### src/rtl/intersection_ctrl.sv
// Two-road intersection phase sequencer with pedestrian crossing and night flash mode.
// Optional side-road car sensor gating of main green: define SIDE_SENSOR_EN.
module intersection_ctrl #(
  parameter int TICK_DIV     = 50000000,
  parameter int MAIN_GREEN   = 15,
  parameter int SIDE_GREEN   = 10,
  parameter int YELLOW_TIME  = 5,
  parameter int ALL_RED_TIME = 2,
  parameter int PED_TIME     = 8
) (
  input  logic       clk,
  input  logic       rst_n,
  input  logic       ped_req,
  input  logic       night_mode,
`ifdef SIDE_SENSOR_EN
  input  logic       side_car,
`endif
  output logic       main_r,
  output logic       main_y,
  output logic       main_g,
  output logic       side_r,
  output logic       side_y,
  output logic       side_g,
  output logic       ped_walk,
  output logic       ped_ack,
  output logic [7:0] sec_left
);

  localparam int PW = $clog2(TICK_DIV);

  typedef enum logic [2:0] {
    MAIN_G, MAIN_Y, ALL_R1, SIDE_G, SIDE_Y, ALL_R2, PED, NIGHT
  } state_t;

  state_t          state_q, state_d, nxt;
  logic [PW-1:0]   presc_q, presc_d;
  logic [7:0]      sec_q, sec_d;
  logic            ped_q, ped_d;
  logic            blink_q, blink_d;
  logic [6:0]      lamp_q, lamp_d;
  logic            tick, advance;
`ifdef SIDE_SENSOR_EN
  logic            side_seen_q, side_seen_d;
`endif

  function automatic logic [7:0] dur(input state_t s);
    case (s)
      MAIN_G:          dur = 8'(MAIN_GREEN);
      MAIN_Y, SIDE_Y:  dur = 8'(YELLOW_TIME);
      ALL_R1, ALL_R2:  dur = 8'(ALL_RED_TIME);
      SIDE_G:          dur = 8'(SIDE_GREEN);
      PED:             dur = 8'(PED_TIME);
      default:         dur = 8'd0;
    endcase
  endfunction

  // Lamp order: main_r, main_y, main_g, side_r, side_y, side_g, ped_walk
  function automatic logic [6:0] lamps(input state_t s, input logic blink);
    case (s)
      MAIN_G:  lamps = 7'b001_100_0;
      MAIN_Y:  lamps = 7'b010_100_0;
      SIDE_G:  lamps = 7'b100_001_0;
      SIDE_Y:  lamps = 7'b100_010_0;
      PED:     lamps = 7'b100_100_1;
      NIGHT:   lamps = {1'b0, blink, 2'b00, blink, 2'b00};
      default: lamps = 7'b100_100_0;
    endcase
  endfunction

  always_comb begin
    tick    = (presc_q == PW'(TICK_DIV - 1));
    presc_d = tick ? '0 : presc_q + 1'b1;
    state_d = state_q;
    sec_d   = sec_q;
    blink_d = blink_q;
    advance = 1'b0;
    case (state_q)
      MAIN_G:  nxt = MAIN_Y;
      MAIN_Y:  nxt = ALL_R1;
      ALL_R1:  nxt = SIDE_G;
      SIDE_G:  nxt = SIDE_Y;
      SIDE_Y:  nxt = ALL_R2;
      ALL_R2:  nxt = night_mode ? NIGHT : (ped_q ? PED : MAIN_G);
      PED:     nxt = MAIN_G;
      default: nxt = ALL_R2;
    endcase
    if (tick) begin
      if (state_q == NIGHT) begin
        blink_d = ~blink_q;
        advance = ~night_mode;
      end else if (sec_q == 8'd1) begin
        advance = 1'b1;
`ifdef SIDE_SENSOR_EN
        // With no side demand, main green holds at 1 and retries every tick
        if (state_q == MAIN_G && !(side_seen_q || ped_q || night_mode))
          advance = 1'b0;
`endif
      end else if (sec_q != 8'd0) begin
        sec_d = sec_q - 8'd1;
      end
    end
    if (advance) begin
      state_d = nxt;
      presc_d = '0;
      sec_d   = dur(nxt);
      if (nxt == NIGHT) blink_d = 1'b0;
    end
    // Entering PED clears the request even if the button is pressed on that edge
    ped_d  = (ped_q || (ped_req && state_q != PED)) && !(advance && nxt == PED);
    lamp_d = lamps(state_d, blink_d);
`ifdef SIDE_SENSOR_EN
    side_seen_d = (side_seen_q || side_car) && !(advance && nxt == SIDE_G);
`endif
  end

  always_ff @(posedge clk) begin
    if (!rst_n) begin
      state_q <= ALL_R2;
      presc_q <= '0;
      sec_q   <= 8'(ALL_RED_TIME);
      ped_q   <= 1'b0;
      blink_q <= 1'b0;
      lamp_q  <= 7'b100_100_0;
`ifdef SIDE_SENSOR_EN
      side_seen_q <= 1'b0;
`endif
    end else begin
      state_q <= state_d;
      presc_q <= presc_d;
      sec_q   <= sec_d;
      ped_q   <= ped_d;
      blink_q <= blink_d;
      lamp_q  <= lamp_d;
`ifdef SIDE_SENSOR_EN
      side_seen_q <= side_seen_d;
`endif
    end
  end

  assign {main_r, main_y, main_g, side_r, side_y, side_g, ped_walk} = lamp_q;
  assign ped_ack  = ped_q;
  assign sec_left = sec_q;

endmodule

### config.mk
export PLATFORM = ihp-sg13g2
export DESIGN_NAME = intersection_ctrl
export DESIGN_NICKNAME = d
export VERILOG_FILES = /design/src/rtl/intersection_ctrl.sv
export SDC_FILE = /design/constraint.sdc
export NUM_CORES = 1
export LEC_CHECK = 0
export BUFFER_PORTS_ARGS = -buffer_cell sg13g2_buf_2
export CAP_MARGIN = 20
export CORE_MARGIN = 30
export CORE_UTILIZATION = 34
export CTS_CLUSTER_SIZE = 6
export DETAILED_ROUTE_END_ITERATION = 8
export PLACE_DENSITY = 0.62
export SYNTH_ARGS = -nofsm -noshare
export SYNTH_HDL_FRONTEND = slang
export SYNTH_SLANG_ARGS = --single-unit
### constraint.sdc
create_clock -name clk -period 2.44 [get_ports clk]
set_clock_uncertainty 0.15 [all_clocks]
set_input_delay 0.244 -clock clk [delete_from_list [all_inputs] [get_ports clk]]
set_output_delay 0.244 -clock clk [all_outputs]
set_load 0.005 [all_outputs]
## Word-level counts from Yosys, hierarchy flattened

Cells that the tools add are included.

- Eq/ne operators: 23
- Add/subtract/negate cells: 2
- Bitwise logic cells: 3
- Reduce and logical (&&, ||, !) cells: 15
- Multiplexer cells: 18

Operator list:

| kind | number |
|---|---|
| 7-bit one-hot mux with 6 select lines | 1 |
| 8-bit two-way mux | 5 |
| 3-bit equality test (second input constant) | 10 |
| 26-bit by 1-bit adder with 26-bit output (second input constant) | 1 |
| 26-bit equality test (second input constant) | 1 |
| 4-bit one-hot mux with 5 select lines | 1 |
| 3-bit one-hot mux with 6 select lines | 1 |
| 3-bit by 2-bit equality test with 1-bit output (second input constant) | 5 |
| 3-bit by 1-bit equality test with 1-bit output (second input constant) | 3 |
| 3-bit logical NOT | 3 |
| 3-bit two-way mux | 3 |
| 8-bit by 1-bit equality test with 1-bit output (second input constant) | 1 |
| 8-bit nonzero test | 1 |
| 8-bit by 1-bit subtractor with 8-bit output (second input constant) | 1 |
| 1-bit two-way mux | 7 |
| 2-bit != test (second input constant) | 2 |
| 4-bit AND reduction | 1 |
| 2-bit nonzero test | 2 |
| 2-bit OR reduction | 2 |
| 1-bit logical AND | 3 |
| 3-bit != test (second input constant) | 1 |
| 1-bit inverter | 3 |
| 3-bit OR reduction | 1 |
| 1-bit logical NOT | 1 |
| 1-bit logical OR | 1 |

- Flip-flop bits (word level): 46
- Output and inout port bits: 16
- Logic and storage cells: 67
- Bits of input ports: 4

## Longest topological paths before layout

Gate-level depths: netlist of the first run.

- Word-level depth: 7
- Mapped depth: 8
- Gate-level depth less buffers: 7

## Least setup slack after synthesis of the first run

Ideal clock, no wire load.

- Path kind: register -> register
- From: register presc_q[0]
- To: register presc_q[23]
- Cell stages (with the launch flop): 9
- Path slack: 728 ps
- Required time: 2168 ps
- Period minus slack after synthesis: 1712 ps
- Library setup time: 122 ps
- Buffers on the path: 1
- Data arrival time: 1440 ps
- Path through: dfrbpq_1 nand4_1 nor4_2 nor2b_2 and3_1 buf_8 nand4_1 nor2_2 mux2_1

- Word-level cells in the longest chain between the ends: 3
- Elaborated cells on any way between the ends: 4
- Classes of those cells: add/sub (1); eq/ne (1); mux (1); reduce/logical (1)

Ends and longest elaborated chain:

| item | RTL line | text |
|---|---|---|
| from (decl) | 36 | `logic [PW-1:0] presc_q, presc_d;` |
| from (signal assigned) | 129 | `presc_q <= presc_d;` |
| branches (longest 3 deep; another with 26-bit by 1-bit adder with 26-bit output) | -- |  |

Parallel ways; which one is timed is not known.
A chain may end at the register's enable or synchronous reset.

## Worst setup path after layout of the first run

- From: register presc_q[0]
- To: register lamp_q[6]

- Word-level cells in the longest chain between the ends: 5
- Elaborated cells on any way between the ends: 10
- Classes of those cells: eq/ne (6); mux (3); reduce/logical (1)

Ends and longest elaborated chain:

| item | RTL line | text |
|---|---|---|
| 26-bit equality test (*) | 71 | `tick = (presc_q == PW'(TICK_DIV - 1));` |
| 1-bit two-way mux (*) | 87 | `if (tick) begin` |
| 3-bit two-way mux (*) | 102 | `if (advance) begin` |
| 3-bit equality test (tied with other cells) | 59 | `case (s)` |
| 7-bit one-hot mux with 6 select lines (*) | 59 |  |
| to (signal assigned) | 133 | `lamp_q <= lamp_d;` |
| to (decl) | 40 | `logic [6:0] lamp_q, lamp_d;` |

Mark *: on every way between the ends. The rest lies on a longest branch, timed or not.

==> metrics.txt, run 1 <==
hold path cells 2; H-tree levels 3; die width 173 um; r2r endpoint lamp_q[6]; post-CTS sizing 0; status complete, no violations; Slew Limit Fails 0; synth warn 1; Worst-path clk slew 0.04 ns; Synth Cell Area 4370 um^2; layout cell share with drive strength beyond 1 10.1%; R2R setup slack 0.50 ns; Worst-Margin Slew 0.414 ns; Peak VDD IR 2500 uV; initial antenna violation count 0; Metal4 WL 246 um; grt total ovfl 0; Global Route Usage Sum 3.14%; Skew-Pair Late Insertion Delay 0.23 ns; first-pass GRT wire length 11000 um; crit start category register; core area 12400 um^2; Metal3 wire length 2840 um; Vert. Die Dim 173 um; Num CTS Buffers 9; crit-path cells nand4_1 > nor2_2 > nand3_1 > nor2_2 > mux2_1 > or2_1 > a21o_1; Min-Delay Path Class input pin to register; post-CTS setup buffer count 0; hold_buf cts 0; hold path start rst_n; PnR worst setup slack 0.497 ns; vias in the first global route 1831; n_diodes 0; drt first pass iters 4; Hold Violations, Final 0; post-synthesis sequential area ratio 51.6%; pre-CTS setup slack 0.491 ns; f_max 515 MHz; dpl cell area 4860 um^2; DPL Wire Length 5290 um; Avg Cell Area, Syn 16.7 um^2; Leak 0.475 uW; Tcrit/Tclk final 79.6%; min Tclk post-route 1.94 ns; initial detailed-routing violation count 76; Syn-to-layout area delta 14.4%; Vias 1836; Synth Instances 261; maxcap violations 0; DRC violations left 0; RR Startpoint presc_q[0]; clk buf depth 2; top sig layer Metal4; Finish-stage setup viols 0; nets 341; GP Congestion 0.490; Fin Setup TNS 0 ns; Critical Path RT 2.41 ns; DR WL/cell 20.1 um; Netlist cell types 31; pins over their fanout limit 0; Arrival @ worst endpoint 1.91 ns; unrepaired setup endpoints after global routing no; cell area after layout 5000 um^2; crit-path max cell delay 0.28 ns; Crit Path Category register to register; Port Buf Inserts 19; Worst path top cell family by delay simple AND/OR/NAND/NOR gates; Die ar. 30000 um^2; WL final 6770 um; CTS tree done; WP buf/inv 0; Routed Metal2 length 3690 um; post-route ant nets 0; largest net degree at the start of global routing 9; crit path max fanout 8; FP Rows 29; CTS Sinks 46; Synth Flop Type dfrbpq_1; Ports 20; slowest CP cell nand4_1; Most common cell on crit path nor2_2; crit path capture type register; via/cell ratio 5.45; post-synthesis register bit count 46; Rel. slew slack 83.5%; Starting Density 35.3%; Reg2Reg Depth 7; Worst Hold End state_q[2]; P per Cell Area 269 nW/um^2; Root Buffer buf_4; Tapcells 0; Filler cells 778
==> sequential cells by signal, indices dropped and copies added, names as in the netlist <==
name      cells
blink_q       1
lamp_q        7
ped_ack       1
presc_q      26
sec_left      8
state_q       3
==> logic make-up after synthesis <==
| logic type | Yosys count | share of synthesized area, % |
|---|---|---|
| buffers and inverters | 17 | 2.83 |
| AO/OA/AOI/OAI | 32 | 7.43 |
| XOR/XNOR | 27 | 8.97 |
| multiplexers | 5 | 2.08 |
| AND/OR/NAND/NOR | 133 | 26.9 |
| other | 1 | 0.166 |
| flip-flops | 46 | 51.6 |
==> worst max path at each step <==
stage | startpoint | to | slack (ns) | cells after the start
detailed placement | presc_q[0] | lamp_q[6] | 0.49 | 7
finish | presc_q[0] | lamp_q[6] | 0.50 | 7
global route | presc_q[20] | lamp_q[2] | 0.34 | 7
floorplan | presc_q[0] | presc_q[23] | 0.73 | 8
CTS | presc_q[0] | lamp_q[4] | 0.48 | 7
global placement | presc_q[20] | lamp_q[6] | 0.55 | 7
==> synth_stat cells, drive strengths merged (6+ instances only) <==
library cell	number	area [um^2]
dfrbpq	46	2250
nor2	39	294
nand2	24	174
xor2	16	232
nand3	15	136
o21ai	12	109
xnor2	11	160
a21oi	10	90.7
inv	10	54.4
or2	10	90.7
nor3	9	81.6
and2	7	63.5
buf	7	68.9
nand4	7	76.2
and3	6	76.2
==> per-layer routing <==
layer	vias to the layer above	GRT usage (%)
Metal1	1024	-
Metal3	48	4.82
Metal5	-	0
Metal2	764	8.10
Metal4	0	0
==> cell usage in the layout, fill, tap and decap left out <==
| cell type | n |
|---|---|
| a221oi_1 | 2 |
| nand3b_1 | 1 |
| xor2_1 | 16 |
| nand2_1 | 24 |
| nand3_1 | 15 |
| buf_4 | 9 |
| tiehi | 46 |
| a21o_1 | 5 |
| nor2_2 | 3 |
| and3_1 | 6 |
| buf_1 | 8 |
| inv_1 | 12 |
| nand2b_1 | 4 |
| xnor2_1 | 11 |
| or2_1 | 10 |
| and4_1 | 1 |
| nor3_1 | 9 |
| nand4_1 | 7 |
| nor4_1 | 4 |
| nand2b_2 | 1 |
| dfrbpq_1 | 46 |
| buf_2 | 19 |
| a21oi_1 | 10 |
| and2_1 | 7 |
| mux2_1 | 5 |
| nor2b_2 | 1 |
| nor2_1 | 36 |
| nor2b_1 | 3 |
| nor4_2 | 1 |
| o21ai_1 | 12 |
| a22oi_1 | 3 |
==> report_power, final <==
group | switching [uW] | internal, uW | total (uW)
Combinational | 21.9 | 8.58 | 30.5
Clock | 163 | 138 | 302
Sequential | 3.11 | 1010 | 1010
Total | 188 | 1160 | 1350
==> cell type report <==
type / count / area [um^2] / area share, %
inverter: 10 / 54.4 / 1.09
timing repair buffer: 27 / 230 / 4.61
tie: 46 / 334 / 6.68
sequential: 46 / 2250 / 45.1
clock buffer: 9 / 131 / 2.61
multi-input combinational: 197 / 1980 / 39.7
clock inverter: 2 / 10.9 / 0.218
==> metrics by stage <==
stage / cells / hold WS [ns] / util (%) / total power (uW)
final: 337 / 0.0447 / 40.4 / 1350
after global routing: 337 / 0.0206 / 40.4 / 1400
after CTS: 337 / 0.0321 / 40.4 / 1360
after detailed placement: 326 / 0.133 / 39.3 / 1060
after global placement: 326 / 0.128 / 39.3 / 1060
after floorplan: 306 / 0.122 / - / 1050
Note: power is estimated with default switching activity, not from simulation.
==> run 2, diff against run 1 <==
==> constraint.sdc (replaced) <==
create_clock -name clk -period 1.97 [get_ports clk]
set_clock_uncertainty 0.15 [all_clocks]
set_input_delay 0.197 -clock clk [delete_from_list [all_inputs] [get_ports clk]]
set_output_delay 0.197 -clock clk [all_outputs]
set_load 0.005 [all_outputs]
==> run 2 against run 1 <==
Against the previous run: sequential power up 25%; design area up 1.2%; fmax up 9.4%; hold slack worse by 0.028 ns; die area unchanged; first-iteration DRC count up 6.6%; critical path type unchanged.
==> metrics.txt, run 2 (same netlist as run 1, synthesis figures left out) <==
status complete, no violations; layout cell share with drive strength beyond 1 9.88%; post-route ant nets 0; Port Buf Inserts 19; slowest CP cell nor4_1; Vias 1910; Die ar. 30000 um^2; Peak VDD IR 2840 uV; min Tclk post-route 1.78 ns; via/cell ratio 5.55; pins over their fanout limit 0; Slew Limit Fails 0; Vert. Die Dim 173 um; Critical Path RT 1.94 ns; initial antenna violation count 0; crit path max fanout 5; Finish-stage setup viols 0; Root Buffer buf_4; post-CTS setup buffer count 0; DRC violations left 0; core area 12400 um^2; CTS tree done; Min-Delay Path Class input pin to register; f_max 563 MHz; DPL Wire Length 5360 um; crit start category register; largest net degree at the start of global routing 9; P per Cell Area 330 nW/um^2; WL final 6970 um; GP Congestion 0.490; Skew-Pair Late Insertion Delay 0.23 ns; nets 348; Tcrit/Tclk final 90.2%; Starting Density 35.3%; total power 1670 uW; top sig layer Metal4; Final Util 40.9%; Syn-to-layout area delta 15.8%; Arrival @ worst endpoint 1.74 ns; maxcap violations 0; Worst path top cell family by delay simple AND/OR/NAND/NOR gates; Worst-Margin Slew 0.258 ns; die width 173 um; Ports 20; Crit Path Category register to register; vias in the first global route 1910; Metal4 WL 249 um; most frequent cells in the layout dfrbpq_1, tiehi, nor2_1, nand2_1, buf_2; Routed Metal2 length 3750 um; Worst-path clk slew 0.04 ns; first-pass GRT wire length 11200 um; Rel. slew slack 89.7%; Biggest register presc_q; crit path capture type register; r2r endpoint lamp_q[6]; grt total ovfl 0; FP Rows 29; Reg2Reg Depth 8; Hold Violations, Final 0; Leak 0.472 uW; Fin Setup TNS 0 ns; drt first pass iters 4; crit-path max cell delay 0.25 ns; Worst Hold End lamp_q[2]; Tapcells 0; Num CTS Buffers 9; CTS Sinks 46; initial detailed-routing violation count 81; WP buf/inv 1; crit-path cells nand4_1 > nor4_1 > nand3_1 > buf_1 > nor4_1 > a21o_1 > or2_1 > a21o_1; R2R setup slack 0.19 ns; DR WL/cell 20.2 um; n_diodes 0; clk buf depth 2; RR Startpoint presc_q[13]; max reg flops 26; hold path cells 3; Filler cells 777; PnR worst setup slack 0.193 ns; Global Route Usage Sum 3.16%; pre-CTS setup slack 0.212 ns; H-tree levels 3; unrepaired setup endpoints after global routing no; hold path start rst_n; Metal3 wire length 2970 um
==> run 2: worst reg2reg max path, delay by kind of cell (launching register included) <==
kind                   cells  stage delay [ns]
AND/OR/NAND/NOR            5             0.90
AO/OA/AOI/OAI              2             0.25
flip-flops                 1             0.22
buffers and inverters      1             0.15
==> run 2: routing by layer <==
metal | GRT usage [%] | vias to the layer above
Metal2 | 7.73 | 825
Metal1 | - | 1041
Metal5 | 0 | -
Metal4 | 0.131 | 0
Metal3 | 5.09 | 44
==> run 2: cell type report <==
class | count | area [um^2] | share of cell area (%)
repair buffers | 34 | 290 | 5.74
clock buffers | 9 | 131 | 2.58
inverters | 10 | 54.4 | 1.08
tie cells | 46 | 334 | 6.60
multi-input cells | 197 | 1980 | 39.2
clock inverters | 2 | 10.9 | 0.215
flip-flops and latches | 46 | 2250 | 44.6
==> run 2: stage by stage <==
step	hold WS, ns	instance area (um^2)	instances
after floorplan	0.122	4690	306
after global placement	0.127	4900	332
after detailed placement	0.130	4900	332
after CTS	0.00976	5060	344
after global routing	0.00606	5060	344
final	0.0169	5060	344
==> run 2: worst max path at each step <==
stage                 from     endpoint  slack (ns)  cells after the start
2_1_floorplan   presc_q[0]  presc_q[23]        0.26                      8
3_3_place_gp    presc_q[0]  presc_q[25]        0.23                      9
3_5_place_dp    presc_q[0]  presc_q[25]        0.21                      9
4_1_cts         presc_q[0]  presc_q[25]        0.20                      9
5_1_grt        presc_q[13]    lamp_q[6]        0.04                      8
6_report       presc_q[13]    lamp_q[6]        0.19                      8
==> run 2: repair_timing <==
item / in CTS / in global routing
setup endpoints to repair: 0 / 0
hold buffers: 1 / 0
endpoints found under the hold margin: 1 / 0
gates resized for setup: 0 / 0
==> run 2: power breakdown <==
| part | total, uW | switching [uW] | internal, uW |
|---|---|---|---|
| Sequential | 1260 | 3.91 | 1250 |
| Combinational | 39.2 | 27.5 | 11.7 |
| Clock | 374 | 203 | 171 |
